**src/rtl/rr_pkg.sv**
```systemverilog
// Shared types and helpers for the round-robin grant controller.
// Requester IDs are 4 bits wide.
package rr_pkg;

    localparam int N_REQ = 16;
    localparam int ID_W  = 4;

    typedef enum logic {
        IDLE = 1'b0,
        HOLD = 1'b1
    } state_t;

    function automatic logic [ID_W-1:0] ptr_inc(
        input logic [ID_W-1:0] p
    );
        return p + 1'b1;
    endfunction

endpackage

```
**src/rtl/rr_pick.sv**
```systemverilog
// Rotating-priority search over 16 requesters.
// Winner is the first set bit at or after pri, wrapping.
module rr_pick
    import rr_pkg::*;
(
    input  logic [N_REQ-1:0] req,
    input  logic [ID_W-1:0]  pri,
    output logic [ID_W-1:0]  winner,
    output logic             none
);

    logic [N_REQ-1:0] rot;
    logic [ID_W-1:0]  low;

    // Rotate so that bit pri lands at position 0.
    always_comb begin
        rot = (req >> pri) | (req << (ID_W'(N_REQ - 1) - pri + 1'b1));
        if (pri == '0) begin
            rot = req;
        end
    end

    // Lowest set bit of the rotated vector; scan high to low so the lowest wins.
    always_comb begin
        low = '0;
        for (int i = N_REQ - 1; i >= 0; i--) begin
            if (rot[i]) begin
                low = ID_W'(i);
            end
        end
    end

    // Undo the rotation; the 4-bit add wraps mod 16 naturally.
    always_comb begin
        winner = low + pri;
        none   = (req == '0);
    end

endmodule

```
**src/rtl/rr_grant_ctrl.sv**
```systemverilog
// Sequential round-robin grant controller with held one-hot grants.
// A grant is released on done, on withdrawal, or after MAX_HOLD cycles.
module rr_grant_ctrl
    import rr_pkg::*;
#(
    parameter int MAX_HOLD = 8,
    parameter int CNT_W    = 4
) (
    input  logic             clk,
    input  logic             rst,
    input  logic [N_REQ-1:0] req,
    input  logic             done,
    output logic [N_REQ-1:0] grant,
    output logic [ID_W-1:0]  grant_id,
    output logic [ID_W-1:0]  pri,
    output logic             busy,
    output logic             timeout
);

    localparam logic [CNT_W-1:0] HOLD_LAST =
        CNT_W'((MAX_HOLD == 0) ? 0 : MAX_HOLD - 1);
    localparam logic HOLD_LIMITED = (MAX_HOLD != 0);

    state_t           state;
    logic [CNT_W-1:0] hold_cnt;
    logic [ID_W-1:0]  winner;
    logic             none;
    logic             rel_done;
    logic             rel_wd;
    logic             rel_to;
    logic             release_now;

    rr_pick u_pick (
        .req    (req),
        .pri    (pri),
        .winner (winner),
        .none   (none)
    );

    // Release conditions for the grant currently held.
    always_comb begin
        rel_done    = done;
        rel_wd      = !req[grant_id];
        rel_to      = HOLD_LIMITED && (hold_cnt == HOLD_LAST);
        release_now = rel_done || rel_wd || rel_to;
    end

    // State machine, hold counter, pointer and registered outputs.
    always_ff @(posedge clk) begin
        if (rst) begin
            state    <= IDLE;
            hold_cnt <= '0;
            grant    <= '0;
            grant_id <= '0;
            pri      <= '0;
            busy     <= 1'b0;
            timeout  <= 1'b0;
        end else begin
            unique case (state)
                IDLE: begin
                    timeout <= 1'b0;
                    if (!none) begin
                        state    <= HOLD;
                        grant    <= N_REQ'(1) << winner;
                        grant_id <= winner;
                        busy     <= 1'b1;
                        hold_cnt <= '0;
                    end
                end
                HOLD: begin
                    hold_cnt <= hold_cnt + 1'b1;
                    if (release_now) begin
                        state   <= IDLE;
                        grant   <= '0;
                        busy    <= 1'b0;
                        pri     <= ptr_inc(grant_id);
                        timeout <= rel_to && !rel_done && !rel_wd;
                    end else begin
                        timeout <= 1'b0;
                    end
                end
                default: begin
                    state <= IDLE;
                end
            endcase
        end
    end

endmodule

```
**config.mk**
```make
export PLATFORM = asap7
export DESIGN_NAME = rr_grant_ctrl
export DESIGN_NICKNAME = d
export VERILOG_FILES = /design/src/rtl/rr_pkg.sv /design/src/rtl/rr_pick.sv /design/src/rtl/rr_grant_ctrl.sv
export SDC_FILE = /design/constraint.sdc
export NUM_CORES = 1
export LEC_CHECK = 0
export ABC_AREA = 1
export BUFFER_PORTS_ARGS = -buffer_cell BUFx3_ASAP7_75t_R
export CAP_MARGIN = 20
export CORE_MARGIN = 1
export CORE_UTILIZATION = 45
export CORNER = BC
export CTS_CLUSTER_DIAMETER = 25
export DETAILED_ROUTE_END_ITERATION = 10
export HOLD_SLACK_MARGIN = 2.0
export PLACE_DENSITY = 0.71
export SYNTH_ARGS = -nofsm -noshare
export SYNTH_HDL_FRONTEND = slang
export SYNTH_SLANG_ARGS = --single-unit
```
**constraint.sdc**
```tcl
# times in ps, capacitances in fF
create_clock -name clk -period 500 [get_ports clk]
set_clock_uncertainty 15 [all_clocks]
set_input_delay 75 -clock clk [delete_from_list [all_inputs] [get_ports clk]]
set_output_delay 75 -clock clk [all_outputs]
set_load 1 [all_outputs]
```
==> results.yml, run 1 <==
logic_synthesis:
  synth_nets: 593
  ys_seq_elements: 31
  synth_top_area_share: 0.1497
  synth_area_leaders: "DFFHQNx1 (15%), NAND2x1 (15%), OAI21x1 (12%)"
  async_reset_ff_frac: 0
  avgSynthCellArea_um2: 0.1054
  yosysWarnings: 1
  synth-seq-area-share: 0.1497
  syn_area_um2: 60.41
  syn-instance-count: 573
  yosysUniqueCellTypes: 38
  netlist.top_cell.by_area: "DFFHQNx1"
  synth_ff_type: "DFFHQNx1"
placement:
  dpl.hpwl_um: 1025
  io_buffer_count: 44
  gp_congestion: 0.5732
route:
  vias: 4521
  wl_m2_um: 496
  drt-total-wl_um: 1235
  dr.pass1.iters: 3
  drt_iter0_drc: 112
  via_per_inst: 6.562
  remaining_drc_errors: 0
  postRouteAntennaNets: 0
  post_drt_wl_per_cell_um: 1.792
  wl_m3_um: 611
  wl_m4_um: 101
cells_and_area:
  nets: 624
  antennaDiodeCount: 0
  area_growth_pct: 7.820
  drive_gt1_frac: 0.2529
grt:
  track_usage: 0.08441
  grt_pass1_wl_um: 2012
  grt_max_degree: 44
  overflow: 0
  grt_pass1_vias: 4234
cts:
  cts_setup_buffers: 0
  htreeDepth: 2
  cts.repair.resized: 0
  clk_path_buf_depth: 2
  cts_root_buffer: "BUFx4"
  cts_sinks: 31
  numCtsBuffers: 5
  worstSkewPairLatency_ps: 40
  clkTransAtPathRegs_ps: 15
  cts_tree: "built"
  postCtsHoldBufs: 0
timing:
  rsz0062_at_grt: "false"
  worstMarginPinSlew_ps: 113.8
  period_needed_ps: 478.1
  slew_headroom: 0.6444
  min_period_over_period: 0.9562
  setup_tns_ps: 0
  finalHoldViolCount: 0
  finalSetupViolCount: 0
  drv_slew: 0
  fmax_mhz: 2092
setup_path:
  critPathArrivalTime_ps: 492
  critPathKind: "flop to flop"
  crit_path_start: "pri[0]"
  critPathRequiredTime_ps: 514
  slowest_delay_ps: 70
  crit_family: "compound AO/OA/AOI/OAI gates"
  end_kind: "flop"
  crit_chain: "BUFx6f, XNOR2x1, OA21x2, NOR2x1, NOR2x1, OAI21x1, NAND3x1, INVx1, AOI21x1, OAI21x1, AOI21x1, OAI21x1, AOI21x1, OAI21x1, NAND3x1, FAx1, INVx1, NAND2x1, NOR2x1, NAND2x1, AOI21x1"
  worst_setup_path_start_kind: "flop"
  path_max_fanout: 43
  critPathBufInv: 3
  cpMaxStageDelayCell: "XNOR2x1"
  r2r_start: "pri[0]"
power:
  ir_drop_mv: 5.150
  cellPowerDensity_nw_per_um2: 20660
  p_leak_nw: 41.06
  power_mw: 1.346
die:
  core_area_um2: 131.0
  rows: 42
  start_util: 0.4609
  die-area_um2: 184.6
  boundaryPins: 45
  die_y_um: 13.59
  dieWidth_um: 13.59
outcome:
  status: "finished, final reports clean"
worst_hold_path:
  hold_path_class: "flop to flop"
  hp-start: "grant[11]"
run:
  maxCapViolCount: 0
## flip-flops by register name, summed over array words and instances (netlist names)
register and count:
pri 4, grant_id 4, timeout 1, hold_cnt 4, state 1, busy 1, grant 16
## cell usage after synthesis (3+ instances only)
| master | n |
|---|---|
| NAND3x1 | 9 |
| OA211x2 | 4 |
| OR2x2 | 4 |
| XOR2x2 | 8 |
| AND3x1 | 18 |
| BUFx12f | 3 |
| NAND2x1 | 103 |
| AO221x1 | 5 |
| BUFx3 | 4 |
| AND2x4 | 4 |
| NOR3x1 | 3 |
| AOI21x1 | 49 |
| OA21x2 | 23 |
| INVx1 | 85 |
| NOR2x2 | 3 |
| BUFx2 | 11 |
| INVx2 | 11 |
| NAND2x2 | 7 |
| AND2x2 | 25 |
| NOR2x1 | 39 |
| AO21x1 | 37 |
| DFFHQNx1 | 31 |
| BUFx6f | 6 |
| OAI21x1 | 61 |
## path summary, 6_finish.rpt
check         endpoint  slack (ps)  cells past startpoint
max           grant[0]          22                     21
min          grant[11]          34                      3
max reg2reg   grant[0]          22                     21
min reg2reg  grant[11]          34                      3
## area by class of cell
class | instances | area [um^2]
multi-input combinational | 418 | 43.80
fill | 710 | 65.92
sequential | 31 | 9.040
clock buffer | 8 | 0.8894
timing repair buffer | 50 | 4.432
inverter | 98 | 4.520
tap | 84 | 2.449
## kinds of logic after synthesis
group,count (synthesis),share of synthesized area
AOI/OAI and AO/OA,183,0.3348
xor gates and xnor gates,10,0.02703
adders and majority gates,1,0.003379
buffers and inverters,124,0.1253
DFF,31,0.1497
and+or+nand+nor,224,0.3599
## per-layer routing
metal  GRT usage  share of wire
M2        0.2025           0.40
M3        0.1694           0.49
M4       0.01912          0.082
M5       0.01700          0.021
M6             0              0
M7             0              0
## placed cells by master (no fill, tap or decap), types with 18 or more instances in the layout
cell      synthesis  final
AO21x1           37     37
INVx1            85     85
DFFHQNx1         31     31
OA21x2           23     23
OAI21x1          61     61
AND2x2           25     25
BUFx3             4     49
NOR2x1           39     39
AOI21x1          49     49
AND3x1           18     18
NAND2x1         103    103
## worst reg2reg max path, stage by stage (launching register included)
cell and delay, ps:
DFFHQNx1 39, BUFx6f 31, XNOR2x1 80, OA21x2 29, NOR2x1 10, NOR2x1 12
OAI21x1 11, NAND3x1 21, INVx1 11, AOI21x1 10, OAI21x1 9, AOI21x1 11
OAI21x1 9, AOI21x1 12, OAI21x1 12, NAND3x1 20, FAx1 64, INVx1 17
NAND2x1 12, NOR2x1 14, NAND2x1 9, AOI21x1 11
## power by group
group | internal [mW] | switching, mW
clock | 0.0424 | 0.0328
combinational | 0.417 | 0.704
sequential | 0.129 | 0.0205
total | 0.588 | 0.757
## through the flow
step | utilization | instance area (um^2) | std cells | setup slack [ps] | hold WS, ps
after floorplan | - | 60.40 | 573 | 89.56 | 34.54
after global placement | 0.4902 | 64.24 | 681 | 32.49 | 33.66
after detailed placement | 0.4902 | 64.24 | 681 | 25.37 | 33.56
after CTS | 0.4970 | 65.13 | 689 | 26.71 | 34.37
after global routing | 0.4970 | 65.13 | 689 | 4.528 | 36.34
final | 0.4970 | 65.13 | 689 | 21.91 | 33.96
(Power assumes the default switching activity.)
==> run 2, diff against run 1 <==
- CTS_CLUSTER_SIZE: unset -> 12
- PLACE_DENSITY: 0.71 -> 0.73
- SYNTH_HIERARCHICAL: unset -> 1
- SYNTH_MINIMUM_KEEP_SIZE: unset -> 0
- clock period: 500 -> 410 ps (I/O delays scaled with it)
==> results.yml, run 2 <==
die:
  rows: 44
  core_area_um2: 142.4
  start_util: 0.4589
  die-area_um2: 197.4
  dieWidth_um: 14.05
  die_y_um: 14.05
  boundaryPins: 45
logic_synthesis:
  syn_area_um2: 65.36
  yosys-top-cells-count: "INVx1 (81), NAND2x1 (68), OAI21x1 (66)"
  synth_nets: 613
  async_reset_ff_frac: 0
  yosys.cell_count.top_type: "INVx1"
  netlist.top_cell.by_area: "DFFHQNx1"
  yosysUniqueCellTypes: 44
  synth_area_leaders: "DFFHQNx1 (14%), OAI21x1 (12%), AOI21x1 (9.6%)"
  avgSynthCellArea_um2: 0.1102
  ys_seq_elements: 31
  synth_top_area_share: 0.1383
  yosysWarnings: 33
  synth_ff_type: "DFFHQNx1"
  synth-seq-area-share: 0.1383
  syn-instance-count: 593
cts:
  worstSkewPairLatency_ps: 41
  cts_tree: "built"
  cts_sinks: 31
  clkTransAtPathRegs_ps: 16
  cts_root_buffer: "BUFx4"
  numCtsBuffers: 5
  postCtsHoldBufs: 0
  clk_path_buf_depth: 2
  htreeDepth: 2
setup_path:
  crit_top_cell: "OAI21x1"
  critPathArrivalTime_ps: 436
  cpMaxStageDelayCell: "DFFHQNx1"
  worst_setup_path_start_kind: "flop"
  critPathBufInv: 5
  end_kind: "flop"
  critPathKind: "flop to flop"
  slowest_delay_ps: 41
  crit_family: "compound AO/OA/AOI/OAI gates"
  critPathRequiredTime_ps: 424
  crit_chain: "INVx2, BUFx6f, XNOR2x2, BUFx6f, OR2x2, AOI21x1, OAI21x1, NOR2x2, OAI21x1, AOI21x1, OAI21x1, AOI21x1, OAI21x1, AOI21x1, OAI21x1, NAND3x1, FAx1, BUFx3, BUFx3, AND5x1, OAI21x1, AOI21x1"
  path_max_fanout: 7
placement:
  dpl.hpwl_um: 1145
  dp_slack_ps: -18.32
  io_buffer_count: 44
  gp_congestion: 0.6060
worst_hold_path:
  hold_path_class: "primary input to flop"
timing:
  fmax_mhz: 2368
  min_period_over_period: 1.030
  finalHoldViolCount: 0
  period_needed_ps: 422.4
  drv_slew: 0
  worstMarginPinSlew_ps: 107.5
  finalSetupViolCount: 16
  hold_slack_ps: 23.86
  slew_headroom: 0.6642
  setup_slack_ps: -12.38
  rsz0062_at_grt: "true"
route:
  vias: 5412
  postRouteAntennaNets: 0
  drt_iter0_drc: 121
  highest_layer: "M5"
  via_per_inst: 6.790
  dr.pass1.iters: 4
  remaining_drc_errors: 0
  drt-total-wl_um: 1435
  wl_m4_um: 91
  wl_m3_um: 751
  wl_m2_um: 553
  post_drt_wl_per_cell_um: 1.801
power:
  p_leak_nw: 52.45
  ir_drop_mv: 5.758
  power_mw: 1.936
  cellPowerDensity_nw_per_um2: 24710
cells_and_area:
  antennaDiodeCount: 0
  mostFrequentLayoutCell: "BUFx3"
  nets: 728
  area_growth_pct: 19.92
  layout_common_cells: "BUFx3 (129), INVx1 (76), OAI21x1 (66)"
  drive_gt1_frac: 0.3836
  largest_reg_flops: 16
  largest_register: "grant"
grt:
  track_usage: 0.09025
  overflow: 0
  grt_pass1_vias: 5069
  grt_pass1_wl_um: 2362
  grt_max_degree: 24
outcome:
  failed_checks: "setup timing"
  status: "finished with violations"
run:
  maxCapViolCount: 0
## run 2: layout make-up
type | count | area, um^2
Fill cell | 715 | 64.04
Multi-Input combinational cell | 427 | 46.96
Timing Repair Buffer | 148 | 14.00
Sequential cell | 31 | 9.040
Inverter | 95 | 4.607
Tap cell | 88 | 2.566
Clock buffer | 8 | 1.210
## run 2: per-layer routing
layer / global-route usage / vias to the layer above
M1: - / 2178
M2: 0.2091 / 2915
M3: 0.1951 / 276
M5: 0.01521 / 0
M7: 0 / -
M6: 0 / 0
M4: 0.01356 / 43
## run 2: report_power, final
group | leakage, nW | switching, mW | internal, mW
registers | 5.06 | 0.0303 | 0.157
logic | 46.3 | 0.899 | 0.728
clock network | 1.07 | 0.0432 | 0.0782
total | 52.4 | 0.972 | 0.964
## run 2: what timing repair did
item	in CTS	in global routing
pin swaps	4	13
resized for setup	15	6
setup buffers	12	10
setup endpoints to repair	16	16
gates cloned	3	0
## run 2: final timing paths
| kind | startpoint | cells after the start | slack, ps | to |
|---|---|---|---|---|
| setup / recovery | pri[0] | 22 | -12 | grant[7] |
| hold / removal | done | 3 | 24 | timeout |
| setup reg to reg | pri[0] | 22 | -12 | grant[7] |
| hold reg to reg | busy | 1 | 27 | busy |
## run 2: worst reg2reg max path: stages (launching register included)
cell and delay [ps]:
DFFHQNx1 41, INVx2 16, BUFx6f 17, XNOR2x2 33, BUFx6f 20, OR2x2 20, AOI21x1 11, OAI21x1 11
NOR2x2 12, OAI21x1 11, AOI21x1 11, OAI21x1 9, AOI21x1 11, OAI21x1 9, AOI21x1 10, OAI21x1 11
NAND3x1 17, FAx1 33, BUFx3 23, BUFx3 17, AND5x1 32, OAI21x1 12, AOI21x1 9
## run 2: cells by family (layout without fill, tap and decap cells)
kind of cell,Yosys count,after routing,synth area share
XOR/XNOR,11,12,0.02744
AO/OA/AOI/OAI,194,194,0.3261
buffers and inverters,136,251,0.1521
AND/OR/NAND/NOR,220,220,0.3529
adder cells (fa/ha/maj),1,1,0.003123
flip-flops,31,31,0.1383
## run 2: metrics by stage
| step | cells | utilization | TNS, ps | area (um^2) |
|---|---|---|---|---|
| global placement | 763 | 0.5192 | -168.4 | 73.95 |
| finish | 797 | 0.5504 | -145.9 | 78.38 |
| global route | 797 | 0.5504 | -359.1 | 78.38 |
| CTS | 787 | 0.5412 | -80.37 | 77.07 |
| detailed placement | 764 | 0.5203 | -211.9 | 74.10 |
| floorplan | 593 | - | 0 | 65.44 |
==> run 3, diff against run 2 <==
==> constraint.sdc (replaced) <==
# times in ps, capacitances in fF
create_clock -name clk -period 410 [get_ports clk]
set_clock_uncertainty 15 [all_clocks]
set_input_delay 20.5 -clock clk [delete_from_list [all_inputs] [get_ports clk]]
set_output_delay 20.5 -clock clk [all_outputs]
set_load 1 [all_outputs]
==> results.yml, run 3 (synthesis results as in run 2) <==
outcome:
  status: "finished with violations"
  failed_checks: "setup timing"
setup_path:
  critPathRequiredTime_ps: 424
  r2r_start: "pri[0]"
  reg2reg_slack_ps: -15
  critPathArrivalTime_ps: 439
  worst_setup_path_start_kind: "flop"
  path_max_fanout: 11
  critPathKind: "flop to flop"
  r2r-end: "grant[0]"
  rr_worst_depth: 22
  end_kind: "flop"
  crit_path_start: "pri[0]"
  endpoint: "grant[0]"
cells_and_area:
  largest_reg_flops: 16
  nets: 709
  antennaDiodeCount: 0
  fin_cells: 778
  largest_register: "grant"
  area_growth_pct: 17.80
  seq_area_um2: 9.040
  mostFrequentLayoutCell: "BUFx3"
  drive_gt1_frac: 0.3710
  multiInputGateArea_um2: 47.40
  design_area_um2: 77.00
  fillers: 723
  layout_common_cells: "BUFx3 (105), INVx1 (76), NAND2x1 (66), OAI21x1 (66), AOI21x1 (54)"
timing:
  min_period_over_period: 1.037
  setup_slack_ps: -15.30
  finalHoldViolCount: 0
  fmax_mhz: 2351
  drv_slew: 0
  rsz0062_at_grt: "true"
  slew_headroom: 0.6472
  worstMarginPinSlew_ps: 112.9
  period_needed_ps: 425.3
  finalSetupViolCount: 16
worst_hold_path:
  hold_path_class: "primary input to flop"
  hp-start: "done"
placement:
  gp_congestion: 0.5865
  placed_area_um2: 73.13
  dpl.hpwl_um: 1153
  io_buffer_count: 44
  place_inst: 751
route:
  via_per_inst: 6.820
  postRouteAntennaNets: 0
  vias: 5306
  remaining_drc_errors: 0
  dr.pass1.iters: 4
  post_drt_wl_per_cell_um: 1.853
  drt_iter0_drc: 75
  drt-total-wl_um: 1442
cts:
  clk_path_buf_depth: 2
  worstSkewPairLatency_ps: 41
  htreeDepth: 2
  numCtsBuffers: 5
  cts_root_buffer: "BUFx4"
  cts_tree: "built"
  cts_sinks: 31
  clkTransAtPathRegs_ps: 16
grt:
  overflow: 0
  track_usage: 0.09028
  grt_pass1_wl_um: 2350
  grt_pass1_vias: 4985
  grt_max_degree: 24
run:
  maxCapViolCount: 0
power:
  p_leak_nw: 51.03
  ir_drop_mv: 5.969
  cellPowerDensity_nw_per_um2: 24610
die:
  die-area_um2: 197.4
  rows: 44
  boundaryPins: 45
  die_y_um: 14.05
  start_util: 0.4589
  dieWidth_um: 14.05
  core_area_um2: 142.4
[run 3: where the power goes]
group          leakage (nW)  internal, mW  switching, mW
clock network         0.745        0.0526         0.0429
registers              5.06         0.157         0.0369
logic                  45.2         0.710          0.895
total                  51.0         0.920          0.975
[run 3: final cells by class]
cell class / instances / share of cell area
clock buffer: 7 / 0.01117
clock inverter: 1 / 0.0009468
inverter: 95 / 0.05946
multi-input combinational: 427 / 0.6156
sequential: 31 / 0.1174
tap: 88 / 0.03333
timing repair buffer: 129 / 0.1621
[run 3: worst max-delay path, cell delays in order (launching register included)]
cell	delay (ps)
DFFHQNx1	42
INVx2	13
BUFx6f	19
INVx5	13
AND2x2	18
AO21x1	17
NOR2x1	9
AO21x1	20
OR2x2	18
AO21x1	16
AND3x1	14
AND2x2	16
BUFx6f	13
NAND2x2	10
OA21x2	21
NOR2x2	11
NAND3x1	15
OAI21x1	12
XOR2x2	28
INVx3	13
AND5x1	31
OAI21x1	11
AOI21x1	10
[run 3: repair_timing]
action | 4_1_cts | 5_1_grt
endpoints found under the hold margin | 22 | 0
setup buffers | 11 | 4
cloned | 2 | 0
setup endpoints to repair | 16 | 17
gates resized for setup | 14 | 6
hold buffers | 4 | 0
pin swaps | 10 | 9
[run 3: routing by layer]
| layer | track usage | wire, um |
|---|---|---|
| M2 | 0.2017 | 531 |
| M3 | 0.2022 | 788 |
| M4 | 0.01275 | 89 |
| M5 | 0.01499 | 33 |
| M6 | 0 | 0 |
| M7 | 0 | 0 |
[run 3: stage by stage]
stage	TNS, ps	power [mW]	util	hold slack (ps)	worst slack (ps)
6_report	-185.5	1.895	0.5406	5.374	-15.30
5_1_grt	-403.1	1.960	0.5406	5.517	-29.21
4_1_cts	-77.64	1.870	0.5360	5.302	-7.792
3_5_place_dp	-220.8	1.695	0.5135	26.09	-19.53
3_3_place_gp	-150.1	1.676	0.5125	25.96	-13.54
2_1_floorplan	0	1.467	-	11.80	0.5781
[run 3: worst min path at each step]
stage | end | slack (ps) | cells after the start
final | timeout | 5 | 5
after global routing | timeout | 6 | 5
after detailed placement | busy | 26 | 1
after global placement | busy | 26 | 1
after floorplan | timeout | 12 | 2
after CTS | timeout | 5 | 5
